==> src/rtl/subset_coord_loader.sv <==
// subset_coord_loader: after param_done rises, reads num_of_subsets packed (x,y)
// subset centres from the shared BRAM, one read in flight at a time, and queues
// them with their table index in a show-ahead FIFO for the correlation engine.
// Optional feature macro: SUBSET_BOUNDS_CHECK_EN. When defined, entries with
// x >= width_ or y >= height_ are dropped and counted. When undefined, every
// entry is queued and err_count/load_err stay 0.
module subset_coord_loader #(
    parameter logic [31:0] BASE_ADDR  = 32'h0000_0100,
    parameter int unsigned RD_LAT     = 2,
    parameter int unsigned FIFO_DEPTH = 8
) (
    input  logic        clk,
    input  logic        rst,
    input  logic        param_done,
    input  logic [31:0] num_of_subsets,
    input  logic [31:0] width_,
    input  logic [31:0] height_,
    output logic [31:0] bram_addr,
    output logic        bram_ea,
    output logic [3:0]  bram_we,
    input  logic [31:0] bram_dout,
    output logic        coord_valid,
    input  logic        coord_ready,
    output logic [15:0] coord_x,
    output logic [15:0] coord_y,
    output logic [31:0] coord_idx,
    output logic        load_done,
    output logic        load_err,
    output logic [31:0] err_count
);

    localparam int unsigned PTR_W  = (FIFO_DEPTH > 1) ? $clog2(FIFO_DEPTH) : 1;
    localparam int unsigned CNT_W  = PTR_W + 1;
    localparam int unsigned WAIT_W = 3;
    // Last WAIT count before CAPTURE; unused when RD_LAT is 1 (WAIT skipped).
    localparam logic [WAIT_W-1:0] WAIT_LAST = (RD_LAT > 1) ? WAIT_W'(RD_LAT - 2) : '0;
    localparam logic [CNT_W-1:0]  FIFO_FULL = CNT_W'(FIFO_DEPTH);

    typedef enum logic [2:0] {
        S_IDLE,
        S_ISSUE,
        S_WAIT,
        S_CAPTURE,
        S_DRAIN,
        S_DONE
    } state_t;

    state_t             state_q, state_d;
    logic               param_done_q;
    logic [31:0]        count_q, count_d;
    logic [31:0]        idx_q, idx_d;
    logic [31:0]        bram_addr_q, bram_addr_d;
    logic               bram_ea_q, bram_ea_d;
    logic [WAIT_W-1:0]  wait_q, wait_d;
    logic               load_done_q, load_done_d;
    logic [15:0]        fifo_x_q [FIFO_DEPTH];
    logic [15:0]        fifo_x_d [FIFO_DEPTH];
    logic [15:0]        fifo_y_q [FIFO_DEPTH];
    logic [15:0]        fifo_y_d [FIFO_DEPTH];
    logic [31:0]        fifo_idx_q [FIFO_DEPTH];
    logic [31:0]        fifo_idx_d [FIFO_DEPTH];
    logic [PTR_W-1:0]   rd_ptr_q, rd_ptr_d;
    logic [PTR_W-1:0]   wr_ptr_q, wr_ptr_d;
    logic [CNT_W-1:0]   fifo_cnt_q, fifo_cnt_d;
    logic               start;
    logic               accept;
    logic               push;
    logic               pop;

`ifdef SUBSET_BOUNDS_CHECK_EN
    logic [31:0]        width_q, width_d;
    logic [31:0]        height_q, height_d;
    logic [31:0]        err_count_q, err_count_d;
    logic               load_err_q, load_err_d;
`else
    logic               unused_dims;
    assign unused_dims = ^{width_, height_};
`endif

    assign start = param_done && !param_done_q;
    assign pop   = coord_valid && coord_ready;

    // Entry acceptance: bounds compare on zero-extended x/y, or accept all.
    always_comb begin
`ifdef SUBSET_BOUNDS_CHECK_EN
        accept = ({16'h0, bram_dout[31:16]} < width_q) &&
                 ({16'h0, bram_dout[15:0]}  < height_q);
`else
        accept = 1'b1;
`endif
    end

    // Sequencer next-state, BRAM control and FIFO update.
    always_comb begin
        state_d     = state_q;
        count_d     = count_q;
        idx_d       = idx_q;
        bram_addr_d = bram_addr_q;
        bram_ea_d   = bram_ea_q;
        wait_d      = wait_q;
        load_done_d = load_done_q;
        push        = 1'b0;
        fifo_x_d    = fifo_x_q;
        fifo_y_d    = fifo_y_q;
        fifo_idx_d  = fifo_idx_q;
        rd_ptr_d    = rd_ptr_q;
        wr_ptr_d    = wr_ptr_q;
        fifo_cnt_d  = fifo_cnt_q;
`ifdef SUBSET_BOUNDS_CHECK_EN
        width_d     = width_q;
        height_d    = height_q;
        err_count_d = err_count_q;
        load_err_d  = load_err_q;
`endif

        case (state_q)
            S_IDLE, S_DONE: begin
                if (start) begin
                    count_d     = num_of_subsets;
                    idx_d       = '0;
                    bram_addr_d = BASE_ADDR;
                    load_done_d = 1'b0;
`ifdef SUBSET_BOUNDS_CHECK_EN
                    width_d     = width_;
                    height_d    = height_;
                    err_count_d = '0;
                    load_err_d  = 1'b0;
`endif
                    if (num_of_subsets == 32'd0) begin
                        state_d     = S_DONE;
                        load_done_d = 1'b1;
                    end else begin
                        state_d = S_ISSUE;
                    end
                end
            end
            S_ISSUE: begin
                if (fifo_cnt_q != FIFO_FULL) begin
                    bram_ea_d   = 1'b1;
                    bram_addr_d = BASE_ADDR + {idx_q[29:0], 2'b00};
                    wait_d      = '0;
                    state_d     = (RD_LAT == 1) ? S_CAPTURE : S_WAIT;
                end
            end
            S_WAIT: begin
                if (wait_q == WAIT_LAST) begin
                    state_d = S_CAPTURE;
                end else begin
                    wait_d = wait_q + WAIT_W'(1);
                end
            end
            S_CAPTURE: begin
                bram_ea_d = 1'b0;
                idx_d     = idx_q + 32'd1;
                if (accept) begin
                    push = 1'b1;
                end else begin
`ifdef SUBSET_BOUNDS_CHECK_EN
                    err_count_d = err_count_q + 32'd1;
                    load_err_d  = 1'b1;
`endif
                end
                state_d = (idx_q + 32'd1 == count_q) ? S_DRAIN : S_ISSUE;
            end
            S_DRAIN: begin
                if (fifo_cnt_q == '0) begin
                    state_d     = S_DONE;
                    load_done_d = 1'b1;
                end
            end
            default: state_d = S_IDLE;
        endcase

        if (push) begin
            fifo_x_d[wr_ptr_q]   = bram_dout[31:16];
            fifo_y_d[wr_ptr_q]   = bram_dout[15:0];
            fifo_idx_d[wr_ptr_q] = idx_q;
            wr_ptr_d             = wr_ptr_q + PTR_W'(1);
        end
        if (pop) begin
            rd_ptr_d = rd_ptr_q + PTR_W'(1);
        end
        case ({push, pop})
            2'b10:   fifo_cnt_d = fifo_cnt_q + CNT_W'(1);
            2'b01:   fifo_cnt_d = fifo_cnt_q - CNT_W'(1);
            default: fifo_cnt_d = fifo_cnt_q;
        endcase
    end

    // State and datapath registers with asynchronous reset.
    always_ff @(posedge clk or posedge rst) begin
        if (rst) begin
            state_q      <= S_IDLE;
            param_done_q <= 1'b0;
            count_q      <= '0;
            idx_q        <= '0;
            bram_addr_q  <= '0;
            bram_ea_q    <= 1'b0;
            wait_q       <= '0;
            load_done_q  <= 1'b0;
            rd_ptr_q     <= '0;
            wr_ptr_q     <= '0;
            fifo_cnt_q   <= '0;
            for (int i = 0; i < FIFO_DEPTH; i++) begin
                fifo_x_q[i]   <= '0;
                fifo_y_q[i]   <= '0;
                fifo_idx_q[i] <= '0;
            end
`ifdef SUBSET_BOUNDS_CHECK_EN
            width_q      <= '0;
            height_q     <= '0;
            err_count_q  <= '0;
            load_err_q   <= 1'b0;
`endif
        end else begin
            state_q      <= state_d;
            param_done_q <= param_done;
            count_q      <= count_d;
            idx_q        <= idx_d;
            bram_addr_q  <= bram_addr_d;
            bram_ea_q    <= bram_ea_d;
            wait_q       <= wait_d;
            load_done_q  <= load_done_d;
            rd_ptr_q     <= rd_ptr_d;
            wr_ptr_q     <= wr_ptr_d;
            fifo_cnt_q   <= fifo_cnt_d;
            fifo_x_q     <= fifo_x_d;
            fifo_y_q     <= fifo_y_d;
            fifo_idx_q   <= fifo_idx_d;
`ifdef SUBSET_BOUNDS_CHECK_EN
            width_q      <= width_d;
            height_q     <= height_d;
            err_count_q  <= err_count_d;
            load_err_q   <= load_err_d;
`endif
        end
    end

    assign bram_addr   = bram_addr_q;
    assign bram_ea     = bram_ea_q;
    assign bram_we     = 4'b0000;
    assign coord_valid = (fifo_cnt_q != '0);
    assign coord_x     = fifo_x_q[rd_ptr_q];
    assign coord_y     = fifo_y_q[rd_ptr_q];
    assign coord_idx   = fifo_idx_q[rd_ptr_q];
    assign load_done   = load_done_q;
`ifdef SUBSET_BOUNDS_CHECK_EN
    assign load_err    = load_err_q;
    assign err_count   = err_count_q;
`else
    assign load_err    = 1'b0;
    assign err_count   = '0;
`endif

endmodule

==> config.mk <==
export PLATFORM = ihp-sg13g2
export DESIGN_NAME = subset_coord_loader
export DESIGN_NICKNAME = d
export VERILOG_FILES = /design/src/rtl/subset_coord_loader.sv
export SDC_FILE = /design/constraint.sdc
export NUM_CORES = 1
export LEC_CHECK = 0
export ABC_AREA = 0
export BUFFER_PORTS_ARGS = -buffer_cell sg13g2_buf_1
export CAP_MARGIN = 20
export CELL_PAD_IN_SITES_DETAIL_PLACEMENT = 1
export CELL_PAD_IN_SITES_GLOBAL_PLACEMENT = 2
export CORE_AREA = 20 20 357 360
export DETAILED_ROUTE_END_ITERATION = 10
export DIE_AREA = 0 0 377 380
export GPL_TIMING_DRIVEN = 0
export HOLD_SLACK_MARGIN = 0.02
export MAX_ROUTING_LAYER = Metal4
export PLACE_DENSITY = 0.92
export SLEW_MARGIN = 30
export SYNTH_ARGS = -nofsm -noshare
export SYNTH_HDL_FRONTEND = slang
export SYNTH_SLANG_ARGS = --single-unit
==> constraint.sdc <==
create_clock -name clk -period 24.4 [get_ports clk]
set_input_delay 4.88 -clock clk [delete_from_list [all_inputs] [get_ports clk]]
set_output_delay 4.88 -clock clk [all_outputs]
set_load 0.01 [all_outputs]
==> results of run 1 <==
-- how the worst max path moves through the flow --
stage	start	end	slack (ps)	depth (start not counted)
finish	rd_ptr_q[0]	coord_idx[30]	17160	7
global route	rd_ptr_q[0]	coord_idx[30]	16970	7
CTS	rd_ptr_q[0]	coord_idx[30]	17090	7
detailed placement	rd_ptr_q[0]	coord_idx[30]	17520	7
global placement	rst	fifo_idx_q[151]	5440	2
floorplan	rst	bram_addr[10]	8830	1
-- cells in the final DEF, fill, tap and decap left out, types with 30 or more instances in the layout --
cell	count
nand2_1	75
buf_16	99
dfrbpq_1	625
nor2_1	43
xnor2_1	46
a21oi_1	32
mux2_1	616
inv_1	30
buf_2	73
buf_1	585
tielo	39
mux4_1	128
o21ai_1	84
-- metrics by stage --
step | setup WS [ps] | instance area [µm²] | hold WS (ps)
final | 17160 | 61760 | 279.7
after global routing | 16970 | 61760 | 300.3
after CTS | 17090 | 61760 | 282.3
after detailed placement | 17520 | 57310 | 275.5
after global placement | 5437 | 55390 | 273.4
after floorplan | 8829 | 54440 | 284.8
-- state kept, by name, summed over array words and instances (netlist names) --
register,count
fifo_x_q,128
bram_ea,1
load_done,1
bram_addr,30
wait_q,3
param_done_q,1
idx_q,32
count_q,32
fifo_cnt_q,4
fifo_idx_q,256
rd_ptr_q,3
fifo_y_q,128
wr_ptr_q,3
state_q,3
-- report_power, final --
part | switching, mW | internal (mW) | total (mW)
sequential | 0.108 | 1.80 | 1.91
combinational | 0.466 | 0.585 | 1.05
clock | 0.306 | 0.583 | 0.892
-- routing by layer --
metal   up-vias  track usage  routed length (µm)
Metal5        -            -                   0
Metal1     9400            -                   -
Metal2     9878       0.2791               67060
Metal4        0     0.002244                2898
Metal3      343       0.1733               54100
-- logic make-up (layout without fill, tap and decap cells) --
kind of cell	count (synthesis)	count (layout)
buffers and inverters	314	809
AND/OR/NAND/NOR	262	262
AO/OA/AOI/OAI	144	144
multiplexers	744	744
flip-flops	625	625
XOR/XNOR	66	66
other	1	39
-- worst reg2reg max path, stage delays in order (launching register included) --
cell and delay, ps:
dfrbpq_1 160, buf_1 80, buf_1 170, inv_1 100, nor3_1 140, buf_2 120, buf_1 280, nand2_1 210
nor3_1 130, buf_2 160, buf_1 330, buf_2 220, buf_1 310, mux2_1 250
-- area by class of cell --
cell class,instances,area share
tie cells,39,0.004583
plain buffers,285,0.04075
inverters,29,0.002556
flip-flops and latches,625,0.4958
repair buffers,396,0.04653
multi-input cells,1216,0.3378
clock buffers,98,0.07198
clock inverters,1,0.00008813
==> reports/metrics.cfg, run 1 <==
[layout]
nNetsFinal=2820
n_antenna_cell=0
final_util=0.5456
syn_to_final_growth_pct=14.03
layout.cells.non_filler=2689
drive_gt1_frac=0.07735
register_area_um2=30620
multi_input_area_um2=20860
nFillCells=6387

[worst_setup_path]
critPathMaxStageDelay_ps=480
reg2reg_depth=13
critPathArrivalTime_ps=2360
reg2reg_slack_ps=21610
cp_common_cell=buf_1
crit_fanout=8
cp.buffers_inverters=5
end_kind=output port
crit_path_start_kind=register
cp_top_family=buffers and inverters
reg2reg_to=fifo_y_q[101]
worstPathRequired_ps=19520
r2r-start=state_q[1]
worstSetupPathType=reg -> out
path_cells=buf_1, buf_1, buf_1, buf_1, mux4_1, mux2_1, buf_1
slowest_stage=buf_1

[die]
taps=0
initial_core_util=0.4784
num_rows=89
dieArea_um2=143300
dieWidth_um=377
coreArea_um2=113200
die_height_um=380
io_pins=268

[synth]
synth_simple_gate_area_frac=0.04526
yosys_warnings=1
synth.avg_cell_area_um2=25.12
synthMuxAreaShare=0.2964
synth_area_leaders=dfrbpq_1 (57%), mux2_1 (21%), mux4_1 (9.0%), buf_1 (2.5%), o21ai_1 (1.4%)
synth_cell_types=36
synth_seq_cells=625
synth_top_area_frac=0.5653
synthXorXnorAreaFrac=0.01769
synth_area_um2=54160
synth_comb_area_leader=multiplexers
synth-seq-area-share=0.5653
synth.most_common_cell=dfrbpq_1
synthCells=2156
synth_ff_type=dfrbpq_1
synth_compound_area_frac=0.02579
synth_common_cells=dfrbpq_1 (625), mux2_1 (616), buf_1 (189)
yosys.area.top_type=dfrbpq_1

[clocking]
ctsResizeCount=0
cts_sinks=625
root_buffer=buf_16
postCtsHoldBufs=0
cts_tree=done
cts_setup_buffers=0
cts_buffer_depth=3
cts.htree.levels=4
clk_pin_slew_ps=20
cts-buffers-inserted=96
clk_latency_ps=340

[routing]
drt-pass1-iter-count=5
wl_um=124100
viasPerCell=7.297
wl_per_cell_um=46.14
ant_nets=0
vias=19621
drt_iter0_drc=924
drc_errors=0

[global_route]
antenna_found_initial=0
grt-ovfl-total=0
grt_pass1_vias=21345
grt_usage=0.1533
grt_pass1_wl_um=181500
grt_max_degree=17

[hold_path]
min_path_cells=2
hold_end=bram_addr[24]
hold_start=bram_addr[24]
hp-class=reg -> reg

[placement]
dp_hpwl_um=93520
port_buffers=132
place_congestion=0.6484
placed_cells=2590

[timing]
rsz0062_at_grt=no
final-hold-violation-count=0
fin_worst_skew_ps=8.166
fmax_ghz=0.1381
min_period_over_period=0.2967
setup_viol=0
relSlewSlack=0.7857
worst_slew_pin_slew_ps=537.2
tns_ps=0
fin_crit_ps=7240
slew_viol_final=0
drv_fanout=1

[pwr]
power_density_nw_per_um2=62.38
total_power_mw=3.853
power.leakage_nw=3443
peakVddDrop_v=0.0007389

[status]
failed_checks=max-fanout violations
outcome=finished, violations left

[flow_run]
maxCapViolCount=0

Note: power is estimated with default switching activity, not from simulation.
==> run 2, diff against run 1 <==
--- a/config.mk
+++ b/config.mk
@@ -10,13 +10,13 @@
 export CAP_MARGIN = 20
 export CELL_PAD_IN_SITES_DETAIL_PLACEMENT = 1
 export CELL_PAD_IN_SITES_GLOBAL_PLACEMENT = 2
-export CORE_AREA = 20 20 357 360
+export CORE_AREA = 20 20 368 371
 export DETAILED_ROUTE_END_ITERATION = 10
-export DIE_AREA = 0 0 377 380
+export DIE_AREA = 0 0 388 391
 export GPL_TIMING_DRIVEN = 0
 export HOLD_SLACK_MARGIN = 0.02
 export MAX_ROUTING_LAYER = Metal4
-export PLACE_DENSITY = 0.92
+export PLACE_DENSITY = 0.87
 export SLEW_MARGIN = 30
 export SYNTH_ARGS = -nofsm -noshare
 export SYNTH_HDL_FRONTEND = slang
==> constraint.sdc (replaced) <==
create_clock -name clk -period 7.25 [get_ports clk]
set_input_delay 1.45 -clock clk [delete_from_list [all_inputs] [get_ports clk]]
set_output_delay 1.45 -clock clk [all_outputs]
set_load 0.01 [all_outputs]
==> reports/metrics.cfg, run 2 (synthesized netlist as in run 1, its figures left out) <==
[die]
initial_core_util=0.4481  ; -0.03031
io_pins=268  ; unchanged
coreArea_um2=120900  ; +6.8%
num_rows=92  ; +3.4%
dieWidth_um=388  ; +2.9%
die_height_um=391  ; +2.9%
dieArea_um2=151700  ; +5.9%
taps=0  ; unchanged

[worst_setup_path]
path_cells=buf_1, buf_1, buf_1, buf_1, mux4_1, mux2_1, buf_1
end_kind=output port
crit_path_start_kind=register
critPathMaxStageDelay_ps=460  ; -20 ps
slowest_stage=buf_1
critPathArrivalTime_ps=2360  ; about the same
crit_fanout=8  ; unchanged
cp_common_cell=buf_1
worstSetupPathType=reg -> out
worstPathRequired_ps=5800  ; -13720 ps

[timing]
fin_crit_ps=3807
min_period_over_period=0.5251
final-hold-violation-count=0  ; unchanged
setup_viol=0  ; unchanged
tns_ps=0  ; unchanged
drv_fanout=1  ; unchanged
slew_viol_final=0  ; unchanged
worst_slew_pin_slew_ps=565.2  ; +27.93 ps
rsz0062_at_grt=no
fin_worst_skew_ps=11.02  ; +2.857 ps
relSlewSlack=0.7746  ; -0.01114
setup_ws_ps=3443  ; -13720 ps
fmax_ghz=0.2627
hold_slack_ps=282.8  ; +3.043 ps

[placement]
placed_cells=2591  ; +0.039%
dp_hpwl_um=95090  ; +1.7%
dpl_cell_area_um2=57320  ; about the same
port_buffers=132  ; unchanged
place_congestion=0.6416  ; -1.0%
dp_slack_ps=3783  ; -13730 ps

[clocking]
root_buffer=buf_16
postCtsHoldBufs=0  ; unchanged
clk_latency_ps=340  ; about the same
clk_pin_slew_ps=30  ; about the same
cts-buffers-inserted=96  ; unchanged
cts.htree.levels=4  ; unchanged
cts_buffer_depth=3  ; unchanged
ctsResizeCount=0  ; unchanged
cts_tree=done
cts_sinks=625  ; unchanged
cts_setup_buffers=0  ; unchanged

[global_route]
grt_max_degree=17  ; unchanged
grt_pass1_wl_um=180500  ; -0.52%
grt_pass1_vias=21410  ; +0.30%
grt-ovfl-total=0  ; unchanged
grt_usage=0.1431  ; -0.01019
antenna_found_initial=0  ; unchanged

[pwr]
total_power_mw=12.95  ; +240%
power.leakage_nw=3925  ; +14%
peakVddDrop_v=0.002637  ; +260%
power_density_nw_per_um2=209.6  ; +240%

[layout]
multi_input_area_um2=20860  ; unchanged
final_cell_mix=dfrbpq_1 (625), mux2_1 (616), buf_1 (586), mux4_1 (128), buf_16 (99)
syn_to_final_growth_pct=14.05  ; about the same
top_register=fifo_idx_q
nFillCells=6997  ; +9.6%
final_common_cell=dfrbpq_1
layout.cells.non_filler=2690  ; +0.037%
n_antenna_cell=0  ; unchanged
register_area_um2=30620  ; unchanged
reg_top3=fifo_idx_q (256), fifo_x_q (128), fifo_y_q (128)
drive_gt1_frac=0.07770  ; +0.0003430
final_area_um2=61770  ; about the same
nNetsFinal=2821  ; +0.035%
largest_register_ffs=256  ; unchanged
final_util=0.5111  ; -0.03448

[routing]
drc_errors=0  ; unchanged
metal2_length_um=66320  ; -1.1%
drt-pass1-iter-count=5  ; unchanged
wl_per_cell_um=45.71  ; -0.92%
wl_um=123000  ; -0.88%
ant_nets=0  ; unchanged
route.metal4.wl_um=2510  ; -13%
drt_iter0_drc=962  ; +4.1%
wl_metal3_um=54130  ; about the same
viasPerCell=7.178  ; -1.6%
vias=19309  ; -1.6%

[status]
outcome=finished, violations left
failed_checks=max-fanout violations

[hold_path]
hp-class=reg -> reg

[flow_run]
maxCapViolCount=0  ; unchanged

==> run 2: cell types whose count changed in the layout (fill, tap and decap cells not counted), sizes merged <==
cell and delta:
buf +1
==> run 2: path summary, 6_finish.rpt <==
kind | from | endpoint | slack [ps] | cells after the start
worst max-delay path | rd_ptr_q[0] | coord_idx[31] | 3440 | 7
worst min-delay path | bram_addr[23] | bram_addr[23] | 280 | 2
worst max register to register | state_q[1] | fifo_idx_q[158] | 4500 | 13
worst min register to register | bram_addr[23] | bram_addr[23] | 280 | 2
max in group asynchronous | rst | fifo_idx_q[38] | 4400 | 8
min in group asynchronous | rst | count_q[21] | 1780 | 4
==> run 2: layer usage <==
| layer | global-route usage | share of wire | vias up |
|---|---|---|---|
| Metal1 | - | - | 9393 |
| Metal2 | 0.2542 | 0.54 | 9621 |
| Metal3 | 0.1666 | 0.44 | 295 |
| Metal4 | 0.003282 | 0.020 | 0 |
| Metal5 | - | 0 | - |
==> run 2: final cells by class <==
cell class                      instances  area share
Inverter                               29    0.002585
Timing Repair Buffer                  397     0.04665
Multi-Input combinational cell       1216      0.3377
Tie cell                               39    0.004582
Buffer                                285     0.04074
Clock inverter                          1  0.00008812
Sequential cell                       625      0.4957
Clock buffer                           98     0.07197
==> run 2: report_power, final <==
part / switching [mW] / internal, mW / total (mW)
Clock: 1.04 / 1.96 / 3.00
Combinational: 1.56 / 1.97 / 3.52
Sequential: 0.358 / 6.06 / 6.42
Total: 2.95 / 9.99 / 12.9
==> run 2: worst max-delay path, delay by kind of cell, from the launching register on <==
family | cells | cell delay (ps)
buffers and inverters | 5 | 1300
flip-flops | 1 | 160
multiplexers | 2 | 540
==> run 3, diff against run 2 <==
==> constraint.sdc (replaced) <==
create_clock -name clk -period 3.8 [get_ports clk]
set_input_delay 0.76 -clock clk [delete_from_list [all_inputs] [get_ports clk]]
set_output_delay 0.76 -clock clk [all_outputs]
set_load 0.01 [all_outputs]
==> reports/metrics.cfg, run 3 (synthesized netlist as in run 1, its figures left out) <==
[status]
outcome=finished, violations left
failed_checks=max-fanout violations

[flow_run]
maxCapViolCount=0  ; unchanged

[worst_setup_path]
cp.depth=7  ; unchanged
cp_common_cell=buf_1
path_cells=buf_1, buf_1, buf_1, buf_1, mux4_1, mux2_1, buf_1
reg2reg_depth=13  ; unchanged
crit_path_start_kind=register
reg2reg_slack_ps=1070  ; -3430 ps
worstSetupPathType=reg -> out
cp_top_family=buffers and inverters
end_kind=output port
slowest_stage=buf_1
cp.buffers_inverters=5  ; unchanged
reg2reg_to=fifo_idx_q[157]
critPathMaxStageDelay_ps=480  ; +20 ps
critPathArrivalTime_ps=2320  ; -40 ps
r2r-start=state_q[1]
worstPathRequired_ps=3040  ; -2760 ps
crit_fanout=8  ; unchanged

[timing]
fin_worst_skew_ps=22.15  ; +11.13 ps
worst_slew_pin_slew_ps=565.4  ; +0.2012 ps
fin_crit_ps=3076
rsz0062_at_grt=no
min_period_over_period=0.8094
setup_viol=0  ; unchanged
final-hold-violation-count=0  ; unchanged
tns_ps=0  ; unchanged
drv_fanout=1  ; unchanged
relSlewSlack=0.7745  ; about the same
slew_viol_final=0  ; unchanged
fmax_ghz=0.3251

[pwr]
peakVddDrop_v=0.004320  ; +64%
power_density_nw_per_um2=399.1  ; +90%
power.leakage_nw=3925  ; about the same
total_power_mw=24.66  ; +90%

[routing]
wl_um=122100  ; -0.74%
viasPerCell=7.132  ; -0.64%
ant_nets=0  ; unchanged
drt_iter0_drc=923  ; -4.1%
vias=19186  ; -0.64%
drc_errors=0  ; unchanged
drt-pass1-iter-count=4  ; -1
wl_per_cell_um=45.38  ; -0.74%

[global_route]
antenna_found_initial=0  ; unchanged
grt_pass1_wl_um=179400  ; -0.63%
grt_usage=0.1421  ; -0.001084
grt-ovfl-total=0  ; unchanged
grt_max_degree=17  ; unchanged
grt_pass1_vias=21266  ; -0.67%

[clocking]
cts_buffer_depth=3  ; unchanged
ctsResizeCount=0  ; unchanged
cts.htree.levels=4  ; unchanged
cts_sinks=625  ; unchanged
cts_tree=done
root_buffer=buf_16
postCtsHoldBufs=0  ; unchanged
cts-buffers-inserted=96  ; unchanged
cts_setup_buffers=0  ; unchanged
clk_latency_ps=350  ; about the same
clk_pin_slew_ps=30  ; about the same

[layout]
nNetsFinal=2821  ; unchanged
top_register=fifo_idx_q
final_common_cell=dfrbpq_1
n_antenna_cell=0  ; unchanged
final_cell_mix=dfrbpq_1 (625), mux2_1 (616), buf_1 (586), mux4_1 (128), buf_16 (99)
syn_to_final_growth_pct=14.06  ; about the same
drive_gt1_frac=0.07770  ; unchanged
reg_top3=fifo_idx_q (256), fifo_x_q (128), fifo_y_q (128)
largest_register_ffs=256  ; unchanged
layout.cells.non_filler=2690  ; unchanged

[die]
die_height_um=391  ; unchanged
dieWidth_um=388  ; unchanged
dieArea_um2=151700  ; unchanged
num_rows=92  ; unchanged
initial_core_util=0.4481  ; unchanged
taps=0  ; unchanged
io_pins=268  ; unchanged
coreArea_um2=120900  ; unchanged

[hold_path]
hp-class=reg -> reg
hold_start=bram_addr[20]
min_path_cells=2  ; unchanged
hold_end=bram_addr[20]

[placement]
placed_cells=2591  ; unchanged
dp_hpwl_um=94070  ; -1.1%
port_buffers=132  ; unchanged
place_congestion=0.6496  ; +1.2%

==> run 3: changes by cell type in the layout (fill, tap and decap cells not counted) <==
| cell | before | now |
|---|---|---|
| inv_2 | 1 | 0 |
| inv_4 | 0 | 1 |
==> run 3: layer usage <==
layer / GRT usage / wire [µm] / vias up / part of all wire
Metal5: - / 0 / - / 0
Metal4: 0.001313 / 1643 / 0 / 0.013
Metal3: 0.1666 / 54360 / 226 / 0.45
Metal2: 0.2527 / 66060 / 9563 / 0.54
Metal1: - / - / 9397 / -
==> run 3: how the worst max path moves through the flow <==
| stage | from | endpoint |
|---|---|---|
| after global placement | rst | fifo_y_q[8] |
| after detailed placement | rd_ptr_q[0] | coord_idx[8] |
| after CTS | rd_ptr_q[0] | coord_idx[8] |
| final | rd_ptr_q[0] | coord_idx[31] |
| after floorplan | rst | bram_addr[10] |
| after global routing | rd_ptr_q[0] | coord_idx[2] |
==> run 3: metrics by stage <==
stage | instance area, µm² | hold WS [ps] | util | worst slack, ps
global route | 61770 | 293.3 | 0.5111 | 489.5
CTS | 61770 | 281.4 | 0.5111 | 639.6
detailed placement | 57320 | 274.3 | 0.4743 | 1062
finish | 61770 | 277.1 | 0.5111 | 724.3
global placement | 55400 | 273.0 | 0.4584 | -1012
floorplan | 54440 | 284.8 | - | 162.9
==> run 3: cell type report <==
| class | count | area (µm²) |
|---|---|---|
| flip-flops and latches | 625 | 30620 |
| clock inverters | 1 | 5.443 |
| repair buffers | 397 | 2881 |
| inverters | 29 | 163.3 |
| multi-input cells | 1216 | 20860 |
| fillers | 6973 | 59080 |
| plain buffers | 285 | 2517 |
| clock buffers | 98 | 4445 |
| tie cells | 39 | 283.0 |
==> run 3: worst reg2reg max path, delay by kind of cell, from the launching register on <==
| kind | cells | stage delay (ps) |
|---|---|---|
| muxes | 1 | 240 |
| buffers and inverters | 9 | 1760 |
| and+or+nand+nor | 3 | 450 |
| DFF | 1 | 170 |
==> run 3: where the power goes <==
part           internal, mW  switching [mW]  total (mW)
clock network          3.74            1.96        5.70
logic                  3.75            2.95        6.70
registers              11.6           0.681        12.2
